<file path="config.mk">
export PLATFORM = asap7
export DESIGN_NAME = sector_sweep_ctrl
export DESIGN_NICKNAME = d
export VERILOG_FILES = /design/src/rtl/sector_sweep_ctrl.sv
export SDC_FILE = /design/constraint.sdc
export NUM_CORES = 1
export LEC_CHECK = 0
export ABC_AREA = 0
export BUFFER_PORTS_ARGS = -buffer_cell BUFx4_ASAP7_75t_R
export CORE_MARGIN = 1.5
export CORE_UTILIZATION = 63
export CORNER = WC
export DETAILED_ROUTE_END_ITERATION = 12
export PLACE_DENSITY = 0.86
export SLEW_MARGIN = 15
export SYNTH_ARGS = -nofsm -noshare
export SYNTH_HDL_FRONTEND = slang
export SYNTH_SLANG_ARGS = --single-unit
</file>
<file path="constraint.sdc">
# times in ps, capacitances in fF
create_clock -name clk -period 755 [get_ports clk]
set_clock_uncertainty 15 [all_clocks]
set_input_delay 113.25 -clock clk [delete_from_list [all_inputs] [get_ports clk]]
set_output_delay 113.25 -clock clk [all_outputs]
set_load 2 [all_outputs]
</file>
<file path="src/rtl/sector_sweep_ctrl.sv">
// Main sequencer for the LED sector display: IDLE -> SWEEP -> DONE.
// Optional DONE auto-return to IDLE is built when SECTOR_DONE_TIMEOUT_EN is defined.
module sector_sweep_ctrl #(
    parameter int NUM_GROUPS        = 4,
    parameter int SECTORS_PER_GROUP = 8,
    parameter int STEP_CYCLES       = 25000000,
    parameter int DONE_TIMEOUT      = 250000000,
    localparam int GW  = (NUM_GROUPS > 1) ? $clog2(NUM_GROUPS) : 1,
    localparam int SW  = (SECTORS_PER_GROUP > 1) ? $clog2(SECTORS_PER_GROUP) : 1,
    localparam int TW  = (STEP_CYCLES > 1) ? $clog2(STEP_CYCLES) : 1
) (
    input  logic                         clk,
    input  logic                         reset,
    input  logic                         start,
    input  logic                         abort,
    input  logic                         change_sector_group,
    output logic [1:0]                   main_state,
    output logic [GW-1:0]                group_idx,
    output logic [SW-1:0]                sector_idx,
    output logic [SECTORS_PER_GROUP-1:0] led,
    output logic                         sweep_done
);

    typedef enum logic [1:0] {
        S_IDLE  = 2'b00,
        S_SWEEP = 2'b01,
        S_DONE  = 2'b10
    } state_t;

    localparam logic [TW-1:0] STEP_LAST   = TW'(STEP_CYCLES - 1);
    localparam logic [SW-1:0] SECTOR_LAST = SW'(SECTORS_PER_GROUP - 1);
    localparam logic [GW-1:0] GROUP_LAST  = GW'(NUM_GROUPS - 1);

    // Parameter sanity checks at elaboration time.
    if (NUM_GROUPS < 1) begin : g_bad_groups
        $error("NUM_GROUPS must be at least 1");
    end
    if (SECTORS_PER_GROUP < 1) begin : g_bad_sectors
        $error("SECTORS_PER_GROUP must be at least 1");
    end
    if (STEP_CYCLES < 1) begin : g_bad_step
        $error("STEP_CYCLES must be at least 1");
    end
    if (DONE_TIMEOUT < 1) begin : g_bad_timeout
        $error("DONE_TIMEOUT must be at least 1");
    end

    state_t        state;
    logic [TW-1:0] timer;

`ifdef SECTOR_DONE_TIMEOUT_EN
    localparam int TOW = (DONE_TIMEOUT > 1) ? $clog2(DONE_TIMEOUT) : 1;
    localparam logic [TOW-1:0] TO_LAST = TOW'(DONE_TIMEOUT - 1);
    logic [TOW-1:0] to_cnt;
`endif

    assign main_state = state;

    function automatic logic [SECTORS_PER_GROUP-1:0] onehot(
        input logic [SW-1:0] s
    );
        onehot    = '0;
        onehot[s] = 1'b1;
    endfunction

    function automatic logic [GW-1:0] next_group(
        input logic [GW-1:0] g
    );
        next_group = (g == GROUP_LAST) ? '0 : g + GW'(1);
    endfunction

    // Sequencer: state, dwell timer, indices and LED drive all move together.
    always_ff @(posedge clk) begin
        if (reset) begin
            state      <= S_IDLE;
            group_idx  <= '0;
            sector_idx <= '0;
            led        <= '0;
            sweep_done <= 1'b0;
            timer      <= '0;
`ifdef SECTOR_DONE_TIMEOUT_EN
            to_cnt     <= '0;
`endif
        end else begin
            sweep_done <= 1'b0;
            case (state)
                S_IDLE: begin
                    led <= '0;
                    if (start && !abort) begin
                        state      <= S_SWEEP;
                        sector_idx <= '0;
                        timer      <= '0;
                        led        <= onehot('0);
                    end
                end

                S_SWEEP: begin
                    if (abort) begin
                        state      <= S_IDLE;
                        sector_idx <= '0;
                        timer      <= '0;
                        led        <= '0;
                    end else if (timer == STEP_LAST) begin
                        timer <= '0;
                        if (sector_idx == SECTOR_LAST) begin
                            state      <= S_DONE;
                            led        <= '1;
                            sweep_done <= 1'b1;
`ifdef SECTOR_DONE_TIMEOUT_EN
                            to_cnt     <= '0;
`endif
                        end else begin
                            sector_idx <= sector_idx + SW'(1);
                            led        <= onehot(sector_idx + SW'(1));
                        end
                    end else begin
                        timer <= timer + TW'(1);
                    end
                end

                S_DONE: begin
                    led <= '1;
                    if (abort) begin
                        state      <= S_IDLE;
                        sector_idx <= '0;
                        timer      <= '0;
                        led        <= '0;
`ifdef SECTOR_DONE_TIMEOUT_EN
                        to_cnt     <= '0;
`endif
                    end else if (change_sector_group || start) begin
                        if (change_sector_group) begin
                            group_idx <= next_group(group_idx);
                        end
                        state      <= S_SWEEP;
                        sector_idx <= '0;
                        timer      <= '0;
                        led        <= onehot('0);
`ifdef SECTOR_DONE_TIMEOUT_EN
                        to_cnt     <= '0;
`endif
                    end
`ifdef SECTOR_DONE_TIMEOUT_EN
                    else if (to_cnt == TO_LAST) begin
                        state      <= S_IDLE;
                        sector_idx <= '0;
                        timer      <= '0;
                        led        <= '0;
                        to_cnt     <= '0;
                    end else begin
                        to_cnt <= to_cnt + TOW'(1);
                    end
`endif
                end

                default: begin
                    state      <= S_IDLE;
                    sector_idx <= '0;
                    timer      <= '0;
                    led        <= '0;
`ifdef SECTOR_DONE_TIMEOUT_EN
                    to_cnt     <= '0;
`endif
                end
            endcase
        end
    end

endmodule
</file>
* Yosys cells after proc, flatten, opt, wreduce, memory -nomap -nowiden
Cells that the tools add are included.
** Operators by class
- Equal/unequal tests :: 10
- Order comparisons :: 2
- Bitwise logic cells :: 3
- Muxes and demuxes :: 31
- Add/subtract/negate cells :: 3
- Reductions and logical operators :: 10
** Operators with widths (number)
- 25-bit two-way mux :: 5
- 25-bit one-hot mux with 3 select lines :: 1
- 8-bit two-way mux :: 5
- 25-bit by 1-bit adder with 25-bit output (second input constant) :: 1
- 25-bit equality test (second input constant) :: 1
- 8-bit one-hot mux with 3 select lines :: 1
- 3-bit two-way mux :: 6
- 2-bit two-way mux :: 7
- 3-bit != test (second input constant) :: 4
- 4-bit AND reduction :: 3
- 3-bit one-hot mux with 3 select lines :: 1
- 2-bit one-hot mux with 3 select lines :: 1
- 2-bit equality test (second input constant) :: 2
- 3-bit by 4-bit < comparator with 1-bit output (second input constant) :: 1
- 4-bit OR reduction :: 1
- 3-bit by 1-bit adder with 3-bit output (second input constant) :: 1
- 1-bit demux with 3-bit select :: 1
- 3-bit equality test (second input constant) :: 1
- 3-bit by 1-bit greater-or-equal comparator with 1-bit output (second input constant) :: 1
- 1-bit two-way mux :: 3
- 1-bit NOT :: 3
- 2-bit by 1-bit adder with 2-bit output (second input constant) :: 1
- 2-bit by 1-bit equality test with 1-bit output (second input constant) :: 1
- 1-bit logical AND :: 2
- other kinds (5) :: 5
** Word-level totals
- Output and inout port bits :: 16
- Logic and storage cells :: 65
- Register bits :: 41
- Input port bits :: 5

* Depth between registers and ports, before layout
Gate-level depths: netlist of run 1.
- Depth after elaboration :: 9
- Depth in mapped cells :: 7
- Mapped depth without buffers :: 6

* Worst setup path before layout of run 1
OpenSTA, ideal clock, no wires.
- Path kind :: register -> register
- Start point :: register timer[21]
- End point :: register timer[14]
- Cell stages (with the launch flop) :: 8
- Slack :: 230.1 ps
- Arrival :: 501.6 ps
- Data required time :: 731.8 ps
- Library setup time :: 8.2 ps
- Cell sequence :: DFFHQNx1 > OR4x1 > OR4x1 > OR5x1 > OA21x2 > OA21x2 > OA211x2 > BUFx3
** On the way
- Longest elaborated chain between the ends :: 4
** Ends and longest elaborated chain
- start, declared :: line 49 : logic [TW-1:0] timer;
- start signal, assigned :: line 117 : timer <= timer + TW'(1);
- 25-bit equality test :: line 103 : end else if (timer == STEP_LAST) begin
- 25-bit two-way mux :: line 103
- 25-bit two-way mux :: line 98 : if (abort) begin
- 25-bit one-hot mux with 3 select lines :: line 86 : case (state)
Every way passes these cells.
A chain may end at the register's enable or synchronous reset.

* Worst setup path after layout of run 1
- Start point :: register timer[21]
- End point :: register timer[9]
Same word-level chain as after synthesis.

==> summary.md, run 1 <==
| Metric | Value |
|---|---|
| Sequential power share | 58.2% |
| H-tree levels | 2 |
| Drt pass-1 iters | 3 |
| CTS root buf | BUFx2 |
| Final min period | 619 ps |
| NetSw | 21.5 uW |
| Crit path launch type | flip-flop |
| DRT antenna net count | 0 |
| M2 WL | 188 um |
| Clock buffer depth | 2 |
| Wire length on M3 | 228 um |
| Pwr/cell area | 2780 mW/mm^2 |
| Grt ovf | 0 |
| Main flop type after synthesis | DFFHQNx1 |
| Switching Share | 23.8% |
| CP peak stage delay | 104 ps |
| Final Hold Vio Count | 0 |
| Final Setup Violations | 0 |
| Slowest stage cell, crit path | DFFHQNx1 |
| Crit. End Element | flip-flop |
| Crit-path cells | OR4x1, OR4x1, OR5x1, OA21x2, OA21x2, OA211x2 |
| Max IR drop VDD | 1.01 mV |
| TNS Setup | 0 ps |
| Clock slew seen by the registers of the worst setup and hold paths | 58 ps |
| # IOs | 21 |
| Worst Reg2Reg Path Length in Cells | 6 |
| Max Freq | 1620 MHz |
| Detailed Route WL | 475 um |
| Vias per cell | 7.00 |
| Area leader, netlist | DFFHQNx1 |
| # Max-Cap Violations | 0 |
| Rel. slew slack | 58.7% |
| Port Buffers | 20 |
| Residual DRC | 0 |
| Diodes inserted | 0 |
| Worst Path Required | 818 ps |
| Setup bufs post-CTS | 0 |
| Via count | 1994 |
| WL/cell | 1.67 um |
| TritonCTS clock tree | built |
| Share of cells above drive strength 1 | 27.0% |
| Placed Area | 31.6 um^2 |
| Register bit count reported by yosys | 41 |
| Cell variety after synth | 22 |
| Synth area leaders | DFFHQNx1, AND3x1, NAND2x1, OR4x1, AOI221x1 |
| Yosys top cell area share | 41.3% |
| Nets | 241 |
| Worst setup margin | 136 ps |
| Iteration-0 DRC Markers | 69 |
| Period utilisation layout | 82.0% |
| RSZ-0062 raised after global routing | false |
| Syn Area/Cell | 0.132 um^2 |
| Placement Setup Slack | 149 ps |
| DIE AREA | 95.6 um^2 |
| WL M4 | 50 um |
| HPWL after DPL | 369 um |
| Die Height | 9.78 um |
| First-pass GRT wire length | 791 um |
| Tightest Hold Check Type | input pin to flip-flop |
| Kind of critical path | flip-flop to flip-flop |
| Synth async-reset ratio | 0% |
| Max Fanout on Critical Path | 25 |
| Top-count cell post-synth | DFFHQNx1 |
| Row cnt | 24 |
| Power share of the clock group | 32.5% |
| Hold Path Stages | 2 |
| P_int | 68.2 uW |
| Synth warn | 1 |
| Post-cts resize count | 0 |
| Post-Syn Nets | 224 |
| Commonest cells in the synthesized netlist | DFFHQNx1, INVx1, AND3x1, NAND2x1, OR3x1 |
| Seq/Total Area, Yosys | 41.3% |
| Combinational fraction of design power | 9.3% |
| Vias in the first global route | 1781 |
| CORE AREA | 43.7 um^2 |
| P_leak | 0.410 uW |
| Worst-Skew Late Latency | 80 ps |
| Initial core utilization | 66.2% |
| Syn-to-layout area delta | 11.8% |
| Tot Pwr | 90.1 uW |
| Largest net degree at the start of global routing | 26 |
| GRT Util Overall | 6.13% |
| RePlAce Congestion | 0.524 |
| Status | finished clean |
| CTS Sinks | 41 |
| Post-route cell area | 32.4 um^2 |
| Die extent in x | 9.78 um |
| Worst-margin pin slew | 132 ps |
| Synth Instances | 219 |
| Pins Over Slew Limit | 0 |
| Worst path arrival time | 682 ps |
| Hold buffers post-CTS | 0 |
| Netlist Area Pre-Place | 29.0 um^2 |
| TritonCTS Buffers | 5 |
==> registers in the layout, summed over array words and instances, names as in the netlist <==
| name | count |
|---|---|
| timer | 25 |
| led | 8 |
| sector_idx | 3 |
| group_idx | 2 |
| main_state | 2 |
| sweep_done | 1 |
==> path summary, 6_finish.rpt <==
kind	start	to	slack, ps
max	timer[21]	timer[9]	136
min	reset	led[5]	52
max reg2reg	timer[21]	timer[9]	136
min reg2reg	led[7]	led[7]	71
==> placed cells by master (no fill, tap or decap), drive strengths merged, types with 6 or more instances in the layout <==
master | synthesis | routed
INV | 25 | 25
AOI221 | 7 | 7
AND3 | 23 | 23
NAND2 | 20 | 20
OAI21 | 8 | 8
BUF | 11 | 29
OR3 | 16 | 16
OA211 | 6 | 6
AND2 | 6 | 6
OR4 | 15 | 15
DFFHQN | 41 | 41
OR2 | 11 | 11
==> worst max-delay path, delay by kind of cell, from the launching register on <==
kind / cells / cell delay (ps)
DFF: 1 / 104
and+or+nand+nor: 3 / 232
AOI/OAI and AO/OA: 3 / 258
==> logic make-up (layout without fill, tap and decap cells) <==
logic type | count (synthesis) | after routing | synth area share, %
simple gates | 101 | 101 | 31.7
buf+inv | 36 | 54 | 6.85
flops | 41 | 41 | 41.3
compound gates | 34 | 34 | 16.3
xor+xnor | 7 | 7 | 3.88
==> area by class of cell <==
class                      instances  area [um^2]
fill                             217         11.4
timing repair buffer              21         2.11
clock buffer                       8        0.802
tap                               48         1.40
multi-input combinational        142         15.0
sequential                        41         12.0
inverter                          25         1.09
==> through the flow <==
step	util [%]	hold slack, ps	std cells
final	74.0	52.3	285
after global routing	74.0	46.4	285
after CTS	74.0	52.0	285
after detailed placement	72.2	71.9	277
after global placement	72.2	70.6	277
after floorplan	-	67.5	219
==> power groups by stage <==
stage | sequential (uW) | combinational (uW) | clock, uW
3_3_place_gp | 54.7 | 8.17 | 0
2_1_floorplan | 54.2 | 7.04 | 0
5_1_grt | 52.6 | 8.75 | 31.0
4_1_cts | 52.5 | 8.39 | 29.8
6_report | 52.5 | 8.35 | 29.3
3_5_place_dp | 54.7 | 8.34 | 0
==> per-layer routing <==
layer	vias up	part of all wire, %	GRT usage, %
M2	1066	40	13.9
M5	0	1.5	1.34
M3	117	48	11.8
M6	0	0	0
M1	796	-	-
M4	15	11	2.71
M7	-	0	0
Note: power is estimated with default switching activity, not from simulation.
==> inputs of run 2 (changes only) <==
Settings changed: CORE_UTILIZATION 63 to 53, PLACE_DENSITY 0.86 to 0.77.
Clock period 755 ps to 530 ps, I/O delays scaled along.
==> summary.md, run 2 (synthesized netlist as in run 1, its figures left out) <==
| Metric | Value |
|---|---|
| Period utilisation layout | 97.1% |
| Kind of critical path | flip-flop to flip-flop |
| DIE AREA | 108 um^2 |
| RSZ-0062 raised after global routing | false |
| Crit. End Element | flip-flop |
| Iteration-0 DRC Markers | 50 |
| Most frequent cells in the layout | DFFHQNx1, INVx1, AND3x1, BUFx2 |
| TNS Setup | 0 ps |
| RePlAce Congestion | 0.518 |
| Delay-heaviest family, CP | simple AND/OR/NAND/NOR gates |
| Final min period | 515 ps |
| Max Fanout on Critical Path | 8 |
| WL/cell | 1.53 um |
| HPWL after DPL | 360 um |
| Pwr/cell area | 3830 mW/mm^2 |
| P_leak | 0.439 uW |
| Diodes inserted | 0 |
| Clock slew seen by the registers of the worst setup and hold paths | 57 ps |
| # IOs | 21 |
| GRT Util Overall | 5.33% |
| Row cnt | 26 |
| Tot Pwr | 130 uW |
| Residual DRC | 0 |
| Vias per cell | 6.58 |
| CTS Sinks | 41 |
| Worst-Skew Late Latency | 81 ps |
| Worst Path Required | 572 ps |
| Hold_ws | 20.0 ps |
| Seq. cell area | 12.0 um^2 |
| Multi-input combinational cell area | 15.0 um^2 |
| Clock buffer depth | 2 |
| # Max-Cap Violations | 0 |
| Sum of buffers and inverters on the critical path | 1 |
| Max Freq | 1940 MHz |
| Worst-margin pin slew | 132 ps |
| Die Height | 10.4 um |
| Drt pass-1 iters | 4 |
| Post-route cell area | 33.9 um^2 |
| Syn-to-layout area delta | 17.1% |
| Slowest stage cell, crit path | DFFHQNx1 |
| Fill cells | 272 |
| H-tree levels | 2 |
| DRT antenna net count | 0 |
| Die extent in x | 10.4 um |
| Largest register FFs | 25 |
| Status | finished clean |
| Via count | 2019 |
| Cell repeated most along the worst path | OR4x1 |
| Largest net degree at the start of global routing | 17 |
| Largest register by flop count | timer |
| CTS root buf | BUFx2 |
| Initial core utilization | 56.2% |
| Final Hold Vio Count | 0 |
| TritonCTS Buffers | 5 |
| Pins Over Slew Limit | 0 |
| Vias in the first global route | 1814 |
| Most common cell after layout, fill and taps aside | DFFHQNx1 |
| Final Setup Violations | 0 |
| First-pass GRT wire length | 776 um |
| Rel. slew slack | 58.7% |
| CORE AREA | 51.6 um^2 |
| Top Registers | timer (25), led (8), sector_idx (3) |
| Grt ovf | 0 |
| Nets | 259 |
| Crit-path cells | OR4x1, OR4x1, OR5x1, OA21x2, BUFx2, OR4x1, AOI221x1 |
| Tightest Hold Check Type | input pin to flip-flop |
| Max IR drop VDD | 0.975 mV |
| Crit path launch type | flip-flop |
| Share of cells above drive strength 1 | 32.2% |
| Placed Area | 33.0 um^2 |
| Port Buffers | 20 |
| CP peak stage delay | 91 ps |
| Detailed Route WL | 470 um |
| TritonCTS clock tree | built |
| Worst path arrival time | 557 ps |
-- run 2: cell count changes in the layout (fill, tap and decap cells not counted) --
cell,previous run,this run
BUFx2,6,22
BUFx3,0,1
BUFx6f,0,1
-- run 2: path summary, 6_finish.rpt --
| check | endpoint | cells past startpoint | from | slack (ps) |
|---|---|---|---|---|
| max | sector_idx[2] | 7 | timer[22] | 15 |
| min | led[6] | 2 | reset | 20 |
| max reg2reg | sector_idx[2] | 7 | timer[22] | 15 |
| min reg2reg | led[5] | 1 | led[5] | 70 |
-- run 2: worst register-to-register path: stages (launching register included) --
cell and delay, ps:
DFFHQNx1 91, OR4x1 67, OR4x1 59, OR5x1 80, OA21x2 44, BUFx2 46
OR4x1 66, AOI221x1 24
-- run 2: what timing repair did --
item	4_1_cts	5_1_grt
hold buffers	0	0
gates resized for setup	0	1
endpoints found under the setup margin	0	2
setup buffers	0	1
-- run 2: power breakdown --
| part | internal, uW | switching, uW |
|---|---|---|
| clock | 19.1 | 23.3 |
| sequential | 73.1 | 1.23 |
| combinational | 5.99 | 6.88 |
| total | 98.2 | 31.4 |
-- run 2: routing by layer --
| metal | wire length (um) | track usage (%) | vias up |
|---|---|---|---|
| M1 | - | - | 832 |
| M2 | 214 | 13.1 | 1081 |
| M3 | 212 | 9.57 | 87 |
| M4 | 33 | 1.96 | 19 |
| M5 | 9 | 1.30 | 0 |
| M6 | 0 | 0 | 0 |
| M7 | 0 | 0 | - |
-- run 2: area by class of cell --
| class | count | share of cell area (%) |
|---|---|---|
| clock buffers | 8 | 2.37 |
| inverters | 25 | 3.23 |
| multi-input cells | 142 | 44.3 |
| flip-flops and latches | 41 | 35.3 |
| well taps | 52 | 4.47 |
| repair buffers | 39 | 10.4 |
-- run 2: metrics by stage --
step / instances / util (%) / setup slack [ps]
after floorplan: 219 / - / 5.12
final: 307 / 65.8 / 15.4
after global placement: 298 / 64.0 / 20.9
after global routing: 307 / 65.8 / 0.336
after detailed placement: 298 / 64.0 / 15.7
after CTS: 306 / 65.6 / 8.02
==> inputs of run 3 (changes only) <==
Settings changed: CORE_UTILIZATION 53 to 25, PLACE_DENSITY 0.77 to not set.
==> summary.md, run 3 (synthesized netlist as in run 1, its figures left out) <==
| Metric | Value |
|---|---|
| Pins Over Slew Limit | 0 |
| Nets | 260 |
| Largest register by flop count | timer |
| Die extent in x | 13.8 um |
| Hold_ws | 24.5 ps |
| Worst-Skew Late Latency | 80 ps |
| Period utilisation layout | 97.5% |
| Placement Setup Slack | 12.1 ps |
| Sum of buffers and inverters on the critical path | 1 |
| CP peak stage delay | 86 ps |
| Seq. cell area | 12.0 um^2 |
| P_leak | 0.441 uW |
| Grt ovf | 0 |
| Worst setup margin | 13.3 ps |
| DIE AREA | 189 um^2 |
| Fill cells | 526 |
| Rel. slew slack | 59.4% |
| Initial core utilization | 25.6% |
| Crit. End Element | flip-flop |
| Die Height | 13.8 um |
| TritonCTS clock tree | built |
| Kind of critical path | flip-flop to flip-flop |
| HPWL after DPL | 386 um |
| Clock buffer depth | 2 |
| Final Hold Vio Count | 0 |
| # IOs | 21 |
| Syn-to-layout area delta | 19.8% |
| Share of cells above drive strength 1 | 32.4% |
| Row cnt | 39 |
| Finished Core Util | 30.7% |
| Slowest stage cell, crit path | DFFHQNx1 |
| DRT antenna net count | 0 |
| Detailed Route WL | 502 um |
| H-tree levels | 2 |
| Top Registers | timer (25), led (8), sector_idx (3) |
| Most frequent cells in the layout | DFFHQNx1, INVx1, BUFx4, AND3x1, NAND2x1 |
| RSZ-0062 raised after global routing | false |
| Status | finished clean |
| Drt pass-1 iters | 3 |
| Largest net degree at the start of global routing | 15 |
| Port Buffers | 20 |
| Final Setup Violations | 0 |
| TNS Setup | 0 ps |
| WL/cell | 1.50 um |
| Pwr/cell area | 3710 mW/mm^2 |
| Vias in the first global route | 1790 |
| CORE AREA | 113 um^2 |
| TritonCTS Buffers | 5 |
| Largest register FFs | 25 |
| Max IR drop VDD | 1.23 mV |
| Tightest Hold Check Type | input pin to flip-flop |
| First-pass GRT wire length | 832 um |
| Tot Pwr | 129 uW |
| Diodes inserted | 0 |
| CTS Sinks | 41 |
| Clock slew seen by the registers of the worst setup and hold paths | 37 ps |
| Delay-heaviest family, CP | simple AND/OR/NAND/NOR gates |
| Max Freq | 1940 MHz |
| Most common cell after layout, fill and taps aside | DFFHQNx1 |
| CTS root buf | BUFx4 |
| Iteration-0 DRC Markers | 44 |
| Max Fanout on Critical Path | 4 |
| Final min period | 517 ps |
| Residual DRC | 0 |
| Vias per cell | 5.94 |
| Crit-path cells | OR4x1, OR4x1, OR5x1, BUFx3, OR5x1, AO21x1, OA211x2 |
| Worst Path Required | 593 ps |
| RePlAce Congestion | 0.494 |
| GRT Util Overall | 3.20% |
| Via count | 1984 |
| Multi-input combinational cell area | 15.0 um^2 |
| # Max-Cap Violations | 0 |
| Worst path arrival time | 579 ps |
| Crit path launch type | flip-flop |
| Worst-margin pin slew | 130 ps |
## run 3: what timing repair did
item / CTS / global route
hold buffers: 0 / 0
resized for setup: 0 / 1
setup buffers: 0 / 3
setup endpoints to repair: 0 / 9
## run 3: report_power, final
| part | leakage (uW) | switching (uW) | internal, uW |
|---|---|---|---|
| logic | 0.325 | 6.94 | 5.93 |
| clock network | 0.0121 | 22.9 | 18.1 |
| registers | 0.104 | 1.22 | 73.3 |
| total | 0.441 | 31.1 | 97.3 |
## run 3: final cells by class
class	count	area share, %
Multi-Input combinational cell	142	43.3
Sequential cell	41	34.5
Timing Repair Buffer	40	10.3
Tap cell	78	6.55
Inverter	25	3.15
Clock buffer	7	2.02
Clock inverter	1	0.210
## run 3: path summary, 6_finish.rpt
path	slack (ps)	start	end	cells past startpoint
hold / removal	24	reset	led[0]	2
setup / recovery	13	timer[19]	main_state[0]	7
setup reg to reg	13	timer[19]	main_state[0]	7
hold reg to reg	70	led[6]	led[6]	1
## run 3: through the flow
step,cells,cell area (um^2)
after floorplan,219,29.0
after global placement,323,33.7
after detailed placement,323,33.7
after CTS,331,34.5
after global routing,334,34.7
final,334,34.7
## run 3: per-layer routing
metal | global-route usage [%] | vias up | part of all wire (%) | wire [um]
M6 | 0 | 0 | 0 | 0
M5 | 0.442 | 0 | 0.60 | 3
M1 | - | 834 | - | -
M7 | 0 | - | 0 | 0
M3 | 5.50 | 64 | 44 | 219
M2 | 8.39 | 1079 | 49 | 247
M4 | 1.33 | 7 | 6.2 | 31
